===== src/rtl/usb_transmitter_if.sv =====
// Handshake and line signals between the packet source and the USB transmitter.
interface usb_transmitter_if;
  logic       tx_start;
  logic [7:0] t_data;
  logic       t_empty;
  logic       t_read;
  logic       d_plus;
  logic       d_minus;
  logic       transmitting;
  logic       tx_done;

  modport master (
    output tx_start, t_data, t_empty,
    input  t_read, d_plus, d_minus, transmitting, tx_done
  );

  modport slave (
    input  tx_start, t_data, t_empty,
    output t_read, d_plus, d_minus, transmitting, tx_done
  );
endinterface


===== src/rtl/usb_transmitter.sv =====
// USB low-level packet transmitter: SYNC, LSB-first data from a FWFT FIFO,
// NRZI encoding with bit stuffing, then SE0/J end-of-packet. One bit = 8 clk.
//
// state   | meaning
// IDLE    | lines at J, waiting for tx_start with a non-empty FIFO
// SYNC    | sending the 8-bit SYNC pattern
// DATA    | sending payload bits from the shift register
// STUFF   | one inserted 0 after six consecutive 1s
// EOP_SE0 | both lines low for two bit times
// EOP_J   | J for one bit time, then back to IDLE with tx_done
module usb_transmitter (
  input  logic              clk,
  input  logic              n_rst,
  usb_transmitter_if.slave  bus
);

  typedef enum logic [2:0] {IDLE, SYNC, DATA, STUFF, EOP_SE0, EOP_J} state_t;

  state_t     state_q, state_d;
  logic [2:0] timer_q, timer_d;
  logic [2:0] bit_cnt_q, bit_cnt_d;
  logic [2:0] ones_q, ones_d;
  logic [2:0] ones_nx;
  logic [7:0] shift_q, shift_d;
  logic       dp_q, dp_d;
  logic       dm_q, dm_d;
  logic       tx_done_q, tx_done_d;
  logic       t_read_c;
  logic       adv;
  logic       snd;
  logic       nb;

  // State, timer, shifter and registered line drivers.
  always_ff @(posedge clk) begin
    if (n_rst) begin
      state_q   <= IDLE;
      timer_q   <= 3'd0;
      bit_cnt_q <= 3'd0;
      ones_q    <= 3'd0;
      shift_q   <= 8'h00;
      dp_q      <= 1'b1;
      dm_q      <= 1'b0;
      tx_done_q <= 1'b0;
    end else begin
      state_q   <= state_d;
      timer_q   <= timer_d;
      bit_cnt_q <= bit_cnt_d;
      ones_q    <= ones_d;
      shift_q   <= shift_d;
      dp_q      <= dp_d;
      dm_q      <= dm_d;
      tx_done_q <= tx_done_d;
    end
  end

  // Next-state logic: decisions are taken in the last cycle of each bit and the
  // line value for the following bit is loaded on that same edge.
  always_comb begin
    state_d   = state_q;
    timer_d   = timer_q + 3'd1;
    bit_cnt_d = bit_cnt_q;
    ones_d    = ones_q;
    shift_d   = shift_q;
    dp_d      = dp_q;
    dm_d      = dm_q;
    tx_done_d = 1'b0;
    t_read_c  = 1'b0;
    adv       = 1'b0;
    snd       = 1'b0;
    nb        = 1'b1;
    // ones count including the bit currently on the line
    ones_nx   = shift_q[0] ? ones_q + 3'd1 : 3'd0;

    case (state_q)
      IDLE: begin
        timer_d = 3'd0;
        dp_d    = 1'b1;
        dm_d    = 1'b0;
        // a start coinciding with tx_done is dropped on purpose
        if (bus.tx_start && !bus.t_empty && !tx_done_q) begin
          state_d   = SYNC;
          bit_cnt_d = 3'd0;
          shift_d   = 8'h80;
          ones_d    = 3'd0;
          snd       = 1'b1;
          nb        = 1'b0;
        end
      end
      SYNC, DATA: begin
        if (timer_q == 3'd7) begin
          if (ones_nx == 3'd6) begin
            state_d = STUFF;
            ones_d  = 3'd0;
            snd     = 1'b1;
            nb      = 1'b0;
          end else begin
            ones_d = ones_nx;
            adv    = 1'b1;
          end
        end
      end
      STUFF: begin
        if (timer_q == 3'd7) adv = 1'b1;
      end
      EOP_SE0: begin
        if (timer_q == 3'd7) begin
          if (bit_cnt_q == 3'd0) begin
            bit_cnt_d = 3'd1;
          end else begin
            state_d = EOP_J;
            dp_d    = 1'b1;
            dm_d    = 1'b0;
          end
        end
      end
      EOP_J: begin
        if (timer_q == 3'd7) begin
          state_d   = IDLE;
          tx_done_d = 1'b1;
        end
      end
      default: state_d = IDLE;
    endcase

    // Move to the next bit; at a byte boundary pop the FIFO or finish.
    if (adv) begin
      if (bit_cnt_q == 3'd7) begin
        if (!bus.t_empty) begin
          t_read_c  = 1'b1;
          shift_d   = bus.t_data;
          bit_cnt_d = 3'd0;
          state_d   = DATA;
          snd       = 1'b1;
          nb        = bus.t_data[0];
        end else begin
          state_d   = EOP_SE0;
          bit_cnt_d = 3'd0;
          dp_d      = 1'b0;
          dm_d      = 1'b0;
        end
      end else begin
        shift_d   = {1'b0, shift_q[7:1]};
        bit_cnt_d = bit_cnt_q + 3'd1;
        state_d   = (state_q == STUFF) ? DATA : state_q;
        snd       = 1'b1;
        nb        = shift_q[1];
      end
    end

    // NRZI: a 0 toggles J/K, a 1 holds the line
    if (snd && !nb) begin
      dp_d = ~dp_q;
      dm_d = dp_q;
    end
  end

  assign bus.t_read       = t_read_c && !n_rst;
  assign bus.d_plus       = dp_q;
  assign bus.d_minus      = dm_q;
  assign bus.transmitting = (state_q != IDLE);
  assign bus.tx_done      = tx_done_q;

endmodule


===== src/flat_wrapper.sv =====
// flat-port wrapper written by rule: the top's interface ports become plain ports
module usb_transmitter_flat 
  (clk, n_rst, bus_tx_start, bus_t_data, bus_t_empty, bus_t_read, bus_d_plus, bus_d_minus, bus_transmitting, bus_tx_done);
  usb_transmitter_if bus_i ();
  input  logic clk;
  input  logic n_rst;
  input wire logic [$bits(bus_i.tx_start)-1:0] bus_tx_start;
  input wire logic [$bits(bus_i.t_data)-1:0] bus_t_data;
  input wire logic [$bits(bus_i.t_empty)-1:0] bus_t_empty;
  output wire logic [$bits(bus_i.t_read)-1:0] bus_t_read;
  output wire logic [$bits(bus_i.d_plus)-1:0] bus_d_plus;
  output wire logic [$bits(bus_i.d_minus)-1:0] bus_d_minus;
  output wire logic [$bits(bus_i.transmitting)-1:0] bus_transmitting;
  output wire logic [$bits(bus_i.tx_done)-1:0] bus_tx_done;
  assign bus_i.tx_start = bus_tx_start;
  assign bus_i.t_data = bus_t_data;
  assign bus_i.t_empty = bus_t_empty;
  assign bus_t_read = bus_i.t_read;
  assign bus_d_plus = bus_i.d_plus;
  assign bus_d_minus = bus_i.d_minus;
  assign bus_transmitting = bus_i.transmitting;
  assign bus_tx_done = bus_i.tx_done;
  usb_transmitter u_core (.clk(clk), .n_rst(n_rst), .bus(bus_i));
endmodule

===== config.mk =====
export PLATFORM = ihp-sg13g2
export DESIGN_NAME = usb_transmitter_flat
export DESIGN_NICKNAME = d
export VERILOG_FILES = /design/src/rtl/usb_transmitter_if.sv /design/src/rtl/usb_transmitter.sv /design/src/flat_wrapper.sv
export SDC_FILE = /design/constraint.sdc
export NUM_CORES = 1
export LEC_CHECK = 0
export ABC_CLOCK_PERIOD_IN_PS = 1750
export BUFFER_PORTS_ARGS = -buffer_cell sg13g2_buf_2
export CORE_MARGIN = 30
export CORE_UTILIZATION = 60
export DETAILED_ROUTE_END_ITERATION = 6
export PLACE_DENSITY = 0.9
export SLEW_MARGIN = 20
export SYNTH_ARGS = -nofsm -noshare
export SYNTH_HDL_FRONTEND = slang
export SYNTH_SLANG_ARGS = --single-unit

===== constraint.sdc =====
create_clock -name clk -period 1.75 [get_ports clk]
set_input_delay 0.175 -clock clk [delete_from_list [all_inputs] [get_ports clk]]
set_output_delay 0.175 -clock clk [all_outputs]
set_load 0.02 [all_outputs]

==> metrics.csv, run 1 <==
stage,metric,value,unit
floorplanning,tap cells,0,
drt,DR iter-0 viols,91,
floorplanning,site row count,18,
grt,vias in the first global route,1344,
finish,final core occ,0.661,
finish,Fillers,238,
run_status,status,completed,
logic_synthesis,"area leader, netlist",dfrbpq_1,
logic_synthesis,"Cell Area, Synth",2820,µm²
floorplanning,IO Count,17,
timing,worst-margin pin slew,0.352,ns
clocking,TritonCTS clock tree,done,
grt,All-Layer GR Usage,0.0410,
drt,Residual DRC,0,
clocking,clock latency at the later pin of the worst-skew pair,0.20,ns
clocking,cts bufs inserted,5,
timing,Rel. slew slack,0.859,
drt,post-route antenna net violation count,0,
grt,first-pass GRT wire length,7.74,mm
critical_path,Setup crit start kind,register,
logic_synthesis,Syn Inst Count,189,
finish,antenna fix cells,0,
critical_path,CP Capture Type,output pin,
timing,period utilization,0.828,
critical_path,critical path class,reg -> out,
critical_path,Worst EP arrival,1.27,ns
placement,Detail Placement HPWL,3.83,mm
logic_synthesis,Syn. warnings,1,
clocking,CTS Hold Bufs,0,
logic_synthesis,top cell type's share of synthesized area,0.400,
timing,"Slew Viols, Final",0,
clocking,CTS H-Tree Depth,2,
timing,total negative setup slack,0,ns
finish,final non-filler cell total,231,
timing,Final setup viols,0,
logic_synthesis,post-synthesis sequential area ratio,0.400,
drt,wire length per cell,21.2,µm
floorplanning,die area,16500,µm²
power_and_ir_drop,power per cell area,418,nW/µm²
clocking,Root Buffer,buf_2,
clocking,CTS resizes,0,
logic_synthesis,most area-consuming cells after synthesis,"dfrbpq_1 (40%), a21oi_1 (6.1%), o21ai_1 (4.8%), nand3_1 (4.5%), buf_8 (4.2%)",
timing,RSZ-0062 raised after global routing,false,
timing,min cycle time layout,1.45,ns
floorplanning,Starting Density,0.607,
drt,vias per cell,5.92,
placement,RD Place Congestion,0.475,
grt,pin count of the biggest net entering global routing,9,
drt,vias,1368,
finish,# nets final,244,
timing,Final Hold Fails,0,
grt,antenna violations before repair,0,
logic_synthesis,syn_area_per_cell,14.9,µm²
job,max_cap viols,0,
placement,DP Area,3010,µm²
logic_synthesis,Yosys cell types,32,
timing,clk_skew,0.0127,ns
finish,share of layout cells above drive strength 1,0.139,
timing,Fmax,690,MHz
logic_synthesis,register bit total from synthesis,23,
critical_path,WP data required,1.57,ns
critical_path,Crit Path Max Fanout,5,
floorplanning,core area,4640,µm²
clocking,CTS max path bufs,2,
finish,P&R area growth vs syn,8.83,%
placement,# placed instances,225,
power_and_ir_drop,Lkg Pwr,109,nW
clocking,# clock sinks,23,
clocking,clock slew at reported path FFs,0.06,ns
drt,final wirelength,4.90,mm
floorplanning,Die H,129,µm
finish,Finished Cell Area,3060,µm²
timing,max-fanout violation count,0,
grt,GR Overflow Total,0,
clocking,Post-CTS Repair Setup Buffers,0,
power_and_ir_drop,total chip power,1.28,mW
worst_hold_path,Hold/Removal Path Class,in -> reg,
placement,IO Port Bufs,16,
drt,drt first pass iters,4,
power_and_ir_drop,maximum vdd drop,0.00363,V
floorplanning,Die W,129,µm
-- layout by cell type (no fill, tap or decap), drive strengths merged, types with 5 or more instances in the layout --
| cell | instances |
|---|---|
| a21oi | 21 |
| and3 | 9 |
| buf | 29 |
| dfrbpq | 23 |
| inv | 10 |
| nand2 | 15 |
| nand2b | 12 |
| nand3 | 14 |
| nor2 | 12 |
| nor3 | 15 |
| o21ai | 15 |
| or2 | 5 |
| tiehi | 23 |
-- Yosys cell counts --
cell type	instances
a21o_1	3
nor4_1	4
inv_1	8
xnor2_1	1
nor3_1	10
and2_1	2
nor2b_1	1
buf_1	2
a221oi_1	4
nor2b_2	1
nor2_2	2
inv_2	1
xor2_1	2
nor3_2	5
nand2_1	15
and3_1	9
or2_1	5
dfrbpq_1	23
mux2_1	3
nand3_1	14
a22oi_1	2
buf_4	1
a21oi_2	2
nand3b_1	2
o21ai_1	15
a21oi_1	19
nand4_1	3
nand2b_1	12
buf_8	5
buf_2	2
tiehi	1
nor2_1	10
-- area by class of cell --
| type | count | area [µm²] | share of cell area |
|---|---|---|---|
| clock buffer | 5 | 45.4 | 0.0148 |
| clock inverter | 1 | 5.44 | 0.00178 |
| sequential | 23 | 1130 | 0.368 |
| timing repair buffer | 24 | 203 | 0.0663 |
| tie | 23 | 167 | 0.0545 |
| multi-input combinational | 146 | 1470 | 0.478 |
| inverter | 9 | 50.8 | 0.0166 |
-- stage by stage --
stage	setup WS (ns)	hold slack (ns)
2_1_floorplan	0.645	0.275
5_1_grt	0.168	0.118
3_3_place_gp	0.452	0.289
4_1_cts	0.264	0.125
3_5_place_dp	0.357	0.292
6_report	0.300	0.132
-- sequential cells by signal, indices dropped and copies added (netlist names) --
name / flops
u_core.bus.d_minus: 1
u_core.timer_q: 3
u_core.bit_cnt_q: 3
u_core.ones_q: 3
u_core.state_q: 3
u_core.shift_q: 8
u_core.bus.tx_done: 1
u_core.bus.d_plus: 1
-- critical path: stages, from the launching register on --
cell	delay [ns]
dfrbpq_1	0.24
nand3_1	0.24
nor2_2	0.12
nand2b_1	0.17
nor4_1	0.16
buf_2	0.15
-- path summary, 6_finish.rpt --
| path | start | endpoint | slack [ns] | cells after the start |
|---|---|---|---|---|
| max | u_core.timer_q[0]$_SDFF_PP0_ | bus_t_read | 0.30 | 5 |
| min | n_rst | u_core.bus.d_minus$_SDFF_PP0_ | 0.13 | 2 |
| max reg2reg | u_core.timer_q[0]$_SDFF_PP0_ | u_core.shift_q[6]$_SDFF_PP0_ | 0.36 | 6 |
| min reg2reg | u_core.state_q[1]$_SDFFE_PP0P_ | u_core.bus.tx_done$_SDFF_PP0_ | 0.31 | 1 |
-- kinds of logic (layout without fill, tap and decap cells) --
logic type / Yosys count / after routing / share of synthesized area
buf+inv: 19 / 39 / 0.0767
compound gates: 45 / 45 / 0.162
flops: 23 / 23 / 0.400
xor+xnor: 3 / 3 / 0.0155
other cells: 1 / 23 / 0.00258
simple gates: 95 / 95 / 0.324
mux: 3 / 3 / 0.0193
-- where the power goes --
group | internal [mW] | switching [mW]
Combinational | 0.119 | 0.200
Sequential | 0.762 | 0.0302
Clock | 0.0590 | 0.110
Total | 0.940 | 0.341
-- per-layer routing --
layer,global-route usage,vias up,routed length [µm]
Metal5,0,-,0
Metal4,0,0,163
Metal3,0.0602,34,1990
Metal2,0.110,589,2750
Metal1,-,745,-
(Power assumes the default switching activity.)
==> run 2: changes to the inputs <==
ABC_CLOCK_PERIOD_IN_PS = 1400   (was 1750)
CORE_UTILIZATION = 59   (was 60)
PLACE_DENSITY = 0.89   (was 0.9)
clock period = 1.4 ns   (was 1.75 ns; I/O delays follow)
==> run 2 against run 1 <==
Compared with the run above: worst setup slack got worse by 0.21 ns; count of clock-buffer cells in the layout did not move; power rose by 26%; clock skew barely moved; clock power rose by 25%; cell count rose by 3.9%.
==> metrics.csv, run 2 (synthesis results as in run 1) <==
stage,metric,value,unit
run_status,status,completed,
floorplanning,site row count,18,
drt,vias per cell,6.03,
critical_path,Setup crit start kind,register,
timing,Final Hold Fails,0,
critical_path,CP Capture Type,output pin,
critical_path,R2R depth,6,
timing,worst-margin pin slew,0.240,ns
finish,Fillers,241,
timing,Fmax,766,MHz
timing,Hold Slack,0.125,ns
worst_hold_path,Hold/Removal Path Class,in -> reg,
critical_path,reg2reg setup slack,0.13,ns
timing,Final setup viols,0,
drt,post-route antenna net violation count,0,
job,max_cap viols,0,
power_and_ir_drop,power per cell area,511,nW/µm²
timing,total negative setup slack,0,ns
placement,DP Area,3050,µm²
critical_path,critical path launch point,u_core.ones_q[0]$_SDFFE_PP0P_,
drt,Residual DRC,0,
clocking,clock slew at reported path FFs,0.08,ns
timing,period utilization,0.932,
finish,"commonest non-fill, non-tap cell in the layout",tiehi,
drt,final wirelength,4.99,mm
clocking,# clock sinks,23,
critical_path,worst setup path endpoint,bus_t_read,
clocking,TritonCTS clock tree,done,
drt,vias,1446,
clocking,clock latency at the later pin of the worst-skew pair,0.20,ns
floorplanning,tap cells,0,
drt,wire length on Metal4,168,µm
floorplanning,IO Count,17,
finish,# nets final,253,
finish,P&R area growth vs syn,12.0,%
timing,min cycle time layout,1.31,ns
grt,GR Overflow Total,0,
grt,All-Layer GR Usage,0.0424,
finish,antenna fix cells,0,
grt,vias in the first global route,1377,
clocking,cts bufs inserted,5,
critical_path,Crit Path Max Fanout,7,
critical_path,Worst R2R End,u_core.ones_q[2]$_SDFFE_PP0P_,
timing,clk_skew,0.0131,ns
floorplanning,Starting Density,0.603,
placement,IO Port Bufs,16,
drt,DR iter-0 viols,136,
grt,first-pass GRT wire length,7.85,mm
grt,pin count of the biggest net entering global routing,9,
drt,wire length per cell,20.8,µm
finish,Largest Register,u_core.shift_q,
finish,share of layout cells above drive strength 1,0.158,
critical_path,Worst EP arrival,1.17,ns
drt,wire length on Metal2,2.78,mm
floorplanning,Die H,129,µm
timing,Rel. slew slack,0.904,
finish,Finished Cell Area,3150,µm²
timing,"Slew Viols, Final",0,
critical_path,worst r2r src,u_core.state_q[1]$_SDFFE_PP0P_,
floorplanning,die area,16700,µm²
drt,Metal3 WL,2.04,mm
clocking,CTS H-Tree Depth,2,
power_and_ir_drop,Lkg Pwr,108,nW
placement,Detail Placement HPWL,3.89,mm
clocking,Root Buffer,buf_2,
timing,RSZ-0062 raised after global routing,true,
finish,final core occ,0.675,
floorplanning,core area,4670,µm²
power_and_ir_drop,maximum vdd drop,0.00943,V
grt,antenna violations before repair,0,
timing,max-fanout violation count,0,
finish,max FFs per register,8,
floorplanning,Die W,129,µm
clocking,CTS max path bufs,2,
drt,drt first pass iters,4,
placement,RD Place Congestion,0.471,
critical_path,WP data required,1.26,ns
finish,most frequent cells in the layout,"tiehi (23), buf_2 (22), dfrbpq_1 (21)",
critical_path,critical path class,reg -> out,
==> run 2: cell count changes in the layout (fill, tap and decap cells not counted), sizes merged <==
| cell | before | now |
|---|---|---|
| buf | 29 | 38 |
==> run 2: metrics by stage <==
| stage | setup WS [ns] | power [mW] | instances |
|---|---|---|---|
| 2_1_floorplan | 0.330 | 1.34 | 211 |
| 3_3_place_gp | 0.167 | 1.40 | 230 |
| 3_5_place_dp | 0.0920 | 1.41 | 230 |
| 4_1_cts | 0.0101 | 1.61 | 236 |
| 5_1_grt | -0.00334 | 1.69 | 240 |
| 6_report | 0.0947 | 1.61 | 240 |
==> run 2: how the worst min path moves through the flow <==
stage / to / depth (start not counted) / from
final: u_core.shift_q[7]$_SDFF_PP0_ / 2 / n_rst
after detailed placement: u_core.shift_q[3]$_SDFF_PP0_ / 2 / u_core.shift_q[3]$_SDFF_PP0_
after CTS: u_core.shift_q[7]$_SDFF_PP0_ / 2 / n_rst
after global placement: u_core.shift_q[3]$_SDFF_PP0_ / 2 / u_core.shift_q[3]$_SDFF_PP0_
after global routing: u_core.shift_q[7]$_SDFF_PP0_ / 2 / n_rst
after floorplan: u_core.shift_q[7]$_SDFF_PP0_ / 2 / bus_t_data[7]
==> run 2: layout make-up <==
| class | instances | area [µm²] | area share |
|---|---|---|---|
| tie | 23 | 167 | 0.0529 |
| multi-input combinational | 146 | 1480 | 0.471 |
| clock buffer | 5 | 45.4 | 0.0144 |
| inverter | 9 | 50.8 | 0.0161 |
| timing repair buffer | 33 | 270 | 0.0857 |
| sequential | 23 | 1130 | 0.358 |
| clock inverter | 1 | 5.44 | 0.00173 |
==> run 2: critical path: stages (launching register included) <==
cell and delay (ns):
dfrbpq_2 0.22, nor2b_2 0.15, nand3_1 0.12, a21oi_2 0.16
nand2b_2 0.16, nor4_2 0.05, buf_2 0.11
==> run 2: what timing repair did <==
item / in CTS / in global routing
endpoints found under the setup margin: 0 / 4
setup buffers: 0 / 4
hold buffers: 0 / 0
gates resized for setup: 0 / 5
==> run 2: per-layer routing <==
| layer | part of all wire | GRT usage | vias to the layer above |
|---|---|---|---|
| Metal3 | 0.41 | 0.0609 | 40 |
| Metal1 | - | - | 761 |
| Metal2 | 0.56 | 0.115 | 645 |
| Metal4 | 0.034 | 0 | 0 |
| Metal5 | 0 | 0 | - |
==> run 2: where the power goes <==
| part | internal (mW) | switching (mW) |
|---|---|---|
| Sequential | 0.952 | 0.0432 |
| Clock | 0.0738 | 0.138 |
| Combinational | 0.156 | 0.248 |
| Total | 1.18 | 0.430 |
==> run 3: changes to the inputs <==
BUFFER_PORTS_ARGS = -buffer_cell sg13g2_buf_4   (was -buffer_cell sg13g2_buf_2)
==> run 3 against run 2 <==
Compared with the run above: utilization rose by 1.6 points; hold slack got worse by 0.037 ns; clock skew rose by 0.0024 ns.
==> metrics.csv, run 3 (synthesis results as in run 1) <==
stage,metric,value,unit
grt,GR Overflow Total,0,
timing,RSZ-0062 raised after global routing,false,
timing,"Slew Viols, Final",0,
floorplanning,Die H,129,µm
finish,antenna fix cells,0,
grt,first-pass GRT wire length,8.16,mm
run_status,status,completed,
timing,max-fanout violation count,0,
timing,period utilization,0.941,
drt,wire length on Metal2,2.83,mm
drt,Residual DRC,0,
drt,post-route antenna net violation count,0,
floorplanning,core area,4670,µm²
floorplanning,Starting Density,0.603,
drt,wire length on Metal4,151,µm
power_and_ir_drop,Lkg Pwr,104,nW
critical_path,Setup crit start kind,register,
drt,DR iter-0 viols,152,
worst_hold_path,Min-Delay Startpoint,n_rst,
critical_path,WP data required,1.26,ns
placement,RD Place Congestion,0.471,
timing,total negative setup slack,0,ns
drt,drt first pass iters,4,
timing,Fmax,759,MHz
critical_path,CP Capture Type,output pin,
drt,final wirelength,5.01,mm
finish,most frequent cells in the layout,"tiehi (23), dfrbpq_1 (21), a21oi_1 (19)",
clocking,clock slew at reported path FFs,0.07,ns
worst_hold_path,Hold Path Stages,2,
job,max_cap viols,0,
grt,antenna violations before repair,0,
critical_path,worst r2r src,u_core.ones_q[0]$_SDFFE_PP0P_,
drt,Metal3 WL,2.03,mm
finish,# nets final,251,
clocking,# clock sinks,23,
finish,share of layout cells above drive strength 1,0.160,
floorplanning,tap cells,0,
finish,final core occ,0.691,
power_and_ir_drop,maximum vdd drop,0.00691,V
timing,worst-margin pin slew,0.275,ns
drt,top layer in use,Metal4,
clocking,cts bufs inserted,5,
finish,Largest Register,u_core.shift_q,
grt,pin count of the biggest net entering global routing,9,
clocking,Root Buffer,buf_2,
finish,"commonest non-fill, non-tap cell in the layout",tiehi,
placement,Detail Placement HPWL,3.84,mm
floorplanning,die area,16700,µm²
grt,All-Layer GR Usage,0.0433,
clocking,TritonCTS clock tree,done,
placement,IO Port Bufs,16,
timing,Rel. slew slack,0.890,
finish,P&R area growth vs syn,14.6,%
floorplanning,IO Count,17,
critical_path,Worst R2R End,u_core.shift_q[5]$_SDFF_PP0_,
finish,max FFs per register,8,
timing,clk_skew,0.0156,ns
timing,Final setup viols,0,
critical_path,Worst EP arrival,1.18,ns
clocking,CTS max path bufs,2,
floorplanning,site row count,18,
critical_path,Crit Path Max Fanout,7,
power_and_ir_drop,power per cell area,508,nW/µm²
critical_path,critical path class,reg -> out,
grt,vias in the first global route,1394,
clocking,CTS Hold Bufs,0,
clocking,CTS H-Tree Depth,2,
drt,vias,1419,
drt,wire length per cell,21.0,µm
worst_hold_path,Hold/Removal Path Class,in -> reg,
timing,min cycle time layout,1.32,ns
timing,Final Hold Fails,0,
critical_path,reg2reg setup slack,0.10,ns
floorplanning,Die W,129,µm
critical_path,R2R depth,7,
worst_hold_path,Hold Path Sink,u_core.shift_q[7]$_SDFF_PP0_,
drt,vias per cell,5.96,
clocking,clock latency at the later pin of the worst-skew pair,0.21,ns
==> run 3: report_power, final <==
part	switching [mW]	internal, mW
sequential	0.0498	0.954
combinational	0.246	0.175
clock	0.140	0.0738
==> run 3: worst max path at each step <==
stage / depth (start not counted) / slack (ns) / to / from
floorplan: 5 / 0.33 / bus_t_read / u_core.shift_q[0]$_SDFF_PP0_
global placement: 7 / 0.15 / u_core.shift_q[4]$_SDFF_PP0_ / u_core.ones_q[0]$_SDFFE_PP0P_
detailed placement: 7 / 0.14 / u_core.shift_q[5]$_SDFF_PP0_ / u_core.ones_q[0]$_SDFFE_PP0P_
CTS: 6 / 0.02 / bus_t_read / u_core.shift_q[0]$_SDFF_PP0_
global route: 6 / 0.005 / bus_t_read / u_core.ones_q[0]$_SDFFE_PP0P_
finish: 6 / 0.08 / bus_t_read / u_core.ones_q[0]$_SDFFE_PP0P_
==> run 3: cell type report <==
| class | instances | area, µm² |
|---|---|---|
| Inverter | 9 | 50.8 |
| Clock buffer | 5 | 45.4 |
| Tie cell | 23 | 167 |
| Multi-Input combinational cell | 146 | 1480 |
| Timing Repair Buffer | 31 | 343 |
| Clock inverter | 1 | 5.44 |
| Sequential cell | 23 | 1130 |
| Fill cell | 243 | 1440 |
==> run 3: per-layer routing <==
metal   up-vias  global-route usage
Metal1      759                   -
Metal2      619               0.116
Metal3       41              0.0631
Metal4        0                   0
Metal5        -                   0
==> run 3: timing repair <==
item                       in CTS  in global routing
pin swaps                       0                  1
setup endpoints to repair       1                  1
resized for setup               0                  5
setup buffers                   1                  3
==> run 3: critical path: stages, from the launching register on <==
cell and delay (ns):
dfrbpq_1 0.23, nor2b_2 0.17, nand3_1 0.13, a21oi_2 0.18, nand2b_2 0.14, nor4_2 0.04
buf_4 0.09
==> run 3: metrics by stage <==
stage	instance area (µm²)	std cells	power [mW]	hold slack, ns	setup WS (ns)
finish	3230	238	1.64	0.0873	0.0830
global placement	3120	228	1.42	0.285	0.152
floorplan	2980	211	1.34	0.256	0.330
CTS	3180	235	1.63	0.0837	0.0201
global route	3230	238	1.71	0.0733	0.00498
detailed placement	3120	228	1.42	0.292	0.144
